--- config.mk ---
export PLATFORM = ihp-sg13g2
export DESIGN_NAME = apb_timer_bank
export DESIGN_NICKNAME = d
export VERILOG_FILES = /design/src/rtl/apb_timer_bank.sv
export SDC_FILE = /design/constraint.sdc
export NUM_CORES = 1
export LEC_CHECK = 0
export BUFFER_PORTS_ARGS = -buffer_cell sg13g2_buf_2
export CELL_PAD_IN_SITES_DETAIL_PLACEMENT = 0
export CELL_PAD_IN_SITES_GLOBAL_PLACEMENT = 1
export CORE_MARGIN = 25
export CORE_UTILIZATION = 35
export CTS_CLUSTER_DIAMETER = 150
export DETAILED_ROUTE_END_ITERATION = 8
export HOLD_SLACK_MARGIN = 0.1
export PLACE_DENSITY_LB_ADDON = 0.1
export SYNTH_ARGS = -nofsm -noshare
export SYNTH_HDL_FRONTEND = slang
export SYNTH_SLANG_ARGS = --single-unit
--- constraint.sdc ---
create_clock -name clk_i -period 3.1 [get_ports clk_i]
set_input_delay 0.155 -clock clk_i [delete_from_list [all_inputs] [get_ports clk_i]]
set_output_delay 0.155 -clock clk_i [all_outputs]
set_load 0.1 [all_outputs]
--- src/rtl/apb_timer_bank.sv ---
// apb_timer_bank: N independent prescaled compare timers behind one zero-wait-state APB slave
module apb_timer_bank #(
    parameter int N_TIMERS = 4,
    parameter int CNT_W    = 32,
    parameter int PRESC_W  = 16
) (
    input  logic                clk_i,
    input  logic                rst_i,
    input  logic [11:0]         paddr_i,
    input  logic [31:0]         pwdata_i,
    input  logic                pwrite_i,
    input  logic                psel_i,
    input  logic                penable_i,
    output logic [31:0]         prdata_o,
    output logic                pready_o,
    output logic                pslverr_o,
    output logic [N_TIMERS-1:0] irq_o
);

    logic [2:0]          ctrl_q  [N_TIMERS];
    logic [2:0]          ctrl_d  [N_TIMERS];
    logic [PRESC_W-1:0]  presc_q [N_TIMERS];
    logic [PRESC_W-1:0]  presc_d [N_TIMERS];
    logic [PRESC_W-1:0]  pre_q   [N_TIMERS];
    logic [PRESC_W-1:0]  pre_d   [N_TIMERS];
    logic [CNT_W-1:0]    cmp_q   [N_TIMERS];
    logic [CNT_W-1:0]    cmp_d   [N_TIMERS];
    logic [CNT_W-1:0]    cnt_q   [N_TIMERS];
    logic [CNT_W-1:0]    cnt_d   [N_TIMERS];
    logic [N_TIMERS-1:0] pend_q, pend_d;
    logic [N_TIMERS-1:0] ctrl_we, presc_we, cmp_we, cnt_we, tick, fire;
    logic                access, wr, ch_hit, pend_hit;
    logic [3:0]          ch_sel;
    logic [1:0]          off;
    logic                unused_bits;

    assign unused_bits = ^{paddr_i[1:0], pwdata_i};

    // APB address decode and handshake; every access completes in one cycle
    always_comb begin
        access    = psel_i & penable_i;
        wr        = access & pwrite_i;
        ch_sel    = paddr_i[7:4];
        off       = paddr_i[3:2];
        ch_hit    = (paddr_i[11:8] == 4'h0) && (int'(ch_sel) < N_TIMERS);
        pend_hit  = paddr_i[11:2] == 10'h040;
        pready_o  = access;
        pslverr_o = access & ~(ch_hit | pend_hit);
    end

    // Per-channel prescaler/counter next state; software writes override hardware updates
    always_comb begin
        ctrl_we  = '0;
        presc_we = '0;
        cmp_we   = '0;
        cnt_we   = '0;
        tick     = '0;
        fire     = '0;
        irq_o    = '0;
        ctrl_d   = ctrl_q;
        presc_d  = presc_q;
        pre_d    = pre_q;
        cmp_d    = cmp_q;
        cnt_d    = cnt_q;
        for (int i = 0; i < N_TIMERS; i++) begin
            ctrl_we[i]  = wr && ch_hit && ch_sel == 4'(i) && off == 2'd0;
            presc_we[i] = wr && ch_hit && ch_sel == 4'(i) && off == 2'd1;
            cmp_we[i]   = wr && ch_hit && ch_sel == 4'(i) && off == 2'd2;
            cnt_we[i]   = wr && ch_hit && ch_sel == 4'(i) && off == 2'd3;
            tick[i]     = ctrl_q[i][0] && pre_q[i] == presc_q[i];
            fire[i]     = tick[i] && !cnt_we[i] && cnt_q[i] == cmp_q[i];
            pre_d[i]    = (ctrl_we[i] && pwdata_i[0] && !ctrl_q[i][0]) || tick[i] ? '0 : pre_q[i] + PRESC_W'(ctrl_q[i][0]);
            cnt_d[i]    = cnt_we[i] ? pwdata_i[CNT_W-1:0] : fire[i] ? '0 : cnt_q[i] + CNT_W'(tick[i]);
            ctrl_d[i]   = ctrl_we[i] ? pwdata_i[2:0] : fire[i] && ctrl_q[i][1] ? {ctrl_q[i][2:1], 1'b0} : ctrl_q[i];
            presc_d[i]  = presc_we[i] ? pwdata_i[PRESC_W-1:0] : presc_q[i];
            cmp_d[i]    = cmp_we[i] ? pwdata_i[CNT_W-1:0] : cmp_q[i];
            irq_o[i]    = pend_q[i] & ctrl_q[i][2];
        end
        pend_d = (pend_q & ~(wr && pend_hit ? pwdata_i[N_TIMERS-1:0] : '0)) | fire;
    end

    // Read mux, driven only during a valid access phase
    always_comb begin
        prdata_o = '0;
        if (access && pend_hit)
            prdata_o = 32'(pend_q);
        for (int i = 0; i < N_TIMERS; i++)
            if (access && ch_hit && ch_sel == 4'(i))
                prdata_o = off == 2'd0 ? 32'(ctrl_q[i]) : off == 2'd1 ? 32'(presc_q[i]) : off == 2'd2 ? 32'(cmp_q[i]) : 32'(cnt_q[i]);
    end

    // State registers with synchronous clear
    always_ff @(posedge clk_i) begin
        if (rst_i) begin
            for (int i = 0; i < N_TIMERS; i++) begin
                ctrl_q[i]  <= '0;
                presc_q[i] <= '0;
                pre_q[i]   <= '0;
                cmp_q[i]   <= '0;
                cnt_q[i]   <= '0;
            end
            pend_q <= '0;
        end else begin
            ctrl_q  <= ctrl_d;
            presc_q <= presc_d;
            pre_q   <= pre_d;
            cmp_q   <= cmp_d;
            cnt_q   <= cnt_d;
            pend_q  <= pend_d;
        end
    end

endmodule

==> metrics.md <==
| Metric | Value |
|---|---|
| Synthesized instance count | 3227 |
| Top cell by count, worst path | buf_1 |
| Antenna diodes | 0 |
| Max-fanout violation count | 0 |
| DR pass1 iterations | 5 |
| Maximum number of pins on one net before global-route repair | 9 |
| Status | completed |
| Root Buffer | buf_16 |
| HPWL after detailed placement | between 100000 and 150000 um |
| Reg2reg start | cnt_q[69]$_SDFF_PP0_ |
| Setup TNS | 0 ns |
| Avg WL per Cell | 39.0 um |
| Min-Delay Path Class | input port to flip-flop |
| Sequential area share after synthesis | 0.406 |
| Critical Path End | prdata_o[25] |
| IO buf count | 84 |
| Die Span Y | approximately 420 um |
| Starting DRT DRC Count | ~1.6k |
| # DRC | 0 |
| Worst VDD drop | 0.00725 V |
| Type of origin of the critical path | input port |
| Fin. Hold Viols | 0 |
| CP Cell Sequence | buf_2 -> or4_1 -> nor4_1 -> buf_1 -> buf_1 -> buf_1 -> buf_1 -> nand2_1 -> o21ai_1 -> a221oi_1 -> o21ai_1 -> buf_2 |
| CTS tree | done |
| CTS clock-pin slew for the worst setup and hold paths | 0.02 ns |
| Placed Area | a little under 0.05 sq mm |
| Syn-to-layout area delta | 9.16% |
| Final hold slack | 0.168 ns |
| Htree depth | 3 |
| Global-route wire length before repair | roughly 200000 um |
| Leakage | approximately 5400 nW |
| Worst setup path start | paddr_i[9] |
| Worst-margin pin slew | 0.711 ns |
| Buffers & Inverters on Critical Path | 6 |
| Crit share post-route | 0.782 |
| Chip width | ~420 um |
| R2R Setup Slk | ~0.90 ns |
| Worst path arrival time | roughly 2.3 ns |
| Initial Util | 0.355 |
| Fill count | roughly 8.7k |
| Clk_skew | 0.0101 ns |
| Ports | 87 |
| Post-layout min period | 2.43 ns |
| Cell area after synthesis | about 0.048 sq mm |
| Yosys reg bits | 400 |
| GRT overflow | 0 |
| Worst R2R End | cnt_q[78]$_SDFF_PP0_ |
| WL final | roughly 140000 um |
| Antenna violations before repair | 0 |
| Vias | between 20k and 25k |
| Placeable Area | between 0.1 and 0.15 sq mm |
| N_taps | 0 |
| Cell row count | 97 |
| Skew-Pair Late Insertion Delay | 0.30 ns |
| Vias in the first global route | approximately 23k |
| Multi-input logic area | about 0.024 sq mm |
| Synth warn | 1 |
| CTS Buffer Depth | 3 |
| Maxcap violations | 0 |
| GPL Wtd Cong | 0.504 |
| R2r worst-path depth | 8 |
| Share of post-route cells with drive strength above 1 | 0.0525 |
| Worst slew margin | 0.716 |
| Max incr delay on CP | around 0.32 ns |
| Crit path capture type | output pin |
| Synth cell types | 39 |
| Post_cts resized | 0 |
| CP required | a little under 3 ns |
| RSZ-0062 raised after global routing | false |
| GRT Overall Usage | 0.101 |
| Crit Path Max Fanout | 8 |
| Remaining antenna violation count after routing | 0 |
| Maximum clock rate | about 410 MHz |
| Pwr/cell area | 237 mW/mm^2 |
| Largest delay contributor family on the critical path | buffers and inverters |
| CTS Buf Count | just under 60 |
| CP Depth | 12 |
| # clock sinks | 400 |
| Final setup violating endpoints | 0 |
| Register Area | 0.0196 sq mm |
| Slowest-stage cell, CP | or4_1 |
| Die ar. | 0.178 sq mm |
| # Post-CTS Setup Buffers | 0 |
| DR vias/cell | about 6.3 |
| Finished layout cell area | 0.0527 sq mm |
| NumNets Final | 3661 |
| WS Path Type | input port to output pin |
| Pins Over Slew Limit | 0 |
| Syn Area/Cell | about 15 sq um |
[per-layer routing]
layer / vias to the layer above / track usage / routed length (um)
Metal1: 11500 / - / -
Metal2: 10700 / 0.237 / 69100
Metal3: 637 / 0.173 / 67000
Metal4: 8 / 0.000869 / 4780
Metal5: - / 0 / 61
[flip-flops by register name, indices dropped and copies added (netlist names)]
name	cells
cnt_q	128
pre_q	64
cmp_q	128
ctrl_q	12
presc_q	64
pend_q	4
[placed cells by master (no fill, tap or decap)]
cell type / n
dfrbpq_1: 400
nor2_2: 1
tiehi: 400
a21o_1: 21
nand3b_1: 7
nand3_1: 73
xnor2_1: 173
a221oi_1: 36
buf_2: 93
dlygate4sd3_1: 28
nand2_2: 6
a21oi_2: 1
a21oi_1: 251
xor2_1: 193
or3_1: 8
nor2b_1: 25
nor4_2: 14
nor2_1: 91
a22oi_1: 102
buf_1: 265
mux4_1: 9
and2_1: 97
inv_1: 57
nand2_1: 638
nor3_2: 7
or2_1: 12
and3_1: 14
nand2b_1: 12
o21ai_1: 193
nor4_1: 74
and4_1: 28
buf_16: 65
buf_4: 1
or4_1: 6
nor2b_2: 1
mux2_1: 65
nand4_1: 90
inv_2: 1
nor3_1: 58
[cells in the mapped netlist, drive strengths merged]
library cell  number  share of area
nand2            644          0.097
buf              462          0.096
dfrbpq           400           0.41
a21oi            252          0.047
o21ai            193          0.036
xor2             193          0.058
xnor2            173          0.052
a22oi            102          0.023
and2              97          0.018
nor2              92          0.014
nand4             90          0.020
nor4              88          0.023
nand3             73          0.014
mux2              65          0.024
nor3              65          0.013
inv               58         0.0066
a221oi            36          0.011
and4              28         0.0084
nor2b             26         0.0050
a21o              21         0.0055
and3              14         0.0037
nand2b            12         0.0023
or2               12         0.0023
mux4               9         0.0071
or3                8         0.0021
nand3b             7         0.0018
or4                6         0.0018
tiehi              1        0.00015
[layout make-up]
class,count,share of cell area
repair buffers,387,0.0614
multi-input cells,2306,0.450
flip-flops and latches,400,0.372
inverters,58,0.00602
tie cells,400,0.0550
clock buffers,65,0.0559
[cells by family after synthesis]
logic type             count (synthesis)  synth area share
AO/OA/AOI/OAI                        604             0.123
XOR/XNOR                             366             0.110
buffers and inverters                520             0.103
flip-flops                           400             0.406
multiplexers                          74            0.0315
other                                  1          0.000150
AND/OR/NAND/NOR                     1262             0.227
[where the power goes]
group / switching [W] / internal, W
Combinational: 0.000501 / 0.000173
Sequential: 0.0000229 / 0.00702
Clock: 0.00170 / 0.00305
[how the worst min path moves through the flow]
stage | from | to | slack, ns | depth (start not counted)
floorplan | pwdata_i[10] | presc_q[10]$_SDFFE_PP0P_ | 0.27 | 2
global placement | ctrl_q[2]$_SDFFE_PP0P_ | ctrl_q[2]$_SDFFE_PP0P_ | 0.30 | 2
detailed placement | cmp_q[119]$_SDFFE_PP0P_ | cmp_q[119]$_SDFFE_PP0P_ | 0.31 | 2
CTS | pwdata_i[1] | presc_q[49]$_SDFFE_PP0P_ | 0.11 | 3
global route | pwdata_i[3] | presc_q[51]$_SDFFE_PP0P_ | 0.12 | 3
finish | pwdata_i[15] | cnt_q[15]$_SDFF_PP0_ | 0.17 | 3
[timing repair]
| item | in CTS | in global routing |
|---|---|---|
| hold buffers | 28 | 0 |
| endpoints found under the setup margin | 0 | 0 |
| hold endpoints to repair | 90 | 0 |
[stage by stage]
step / instances / setup slack (ns) / total power [W] / util
6_report: 3616 / 0.674 / 0.0125 / 0.388
5_1_grt: 3616 / 0.550 / 0.0128 / 0.388
4_1_cts: 3616 / 0.714 / 0.0125 / 0.388
3_5_place_dp: 3523 / 0.716 / 0.00775 / 0.363
3_3_place_gp: 3523 / 0.735 / 0.00775 / 0.363
2_1_floorplan: 3626 / 0.918 / 0.00757 / -
[worst register-to-register path, delay by kind of cell, from the launching register on]
family	cells	stage delay, ns
xor gates and xnor gates	1	0.15
buffers and inverters	2	0.37
DFF	1	0.29
AOI/OAI and AO/OA	1	0.10
and+or+nand+nor	4	1.17
Power figures use the tool's default switching activity.
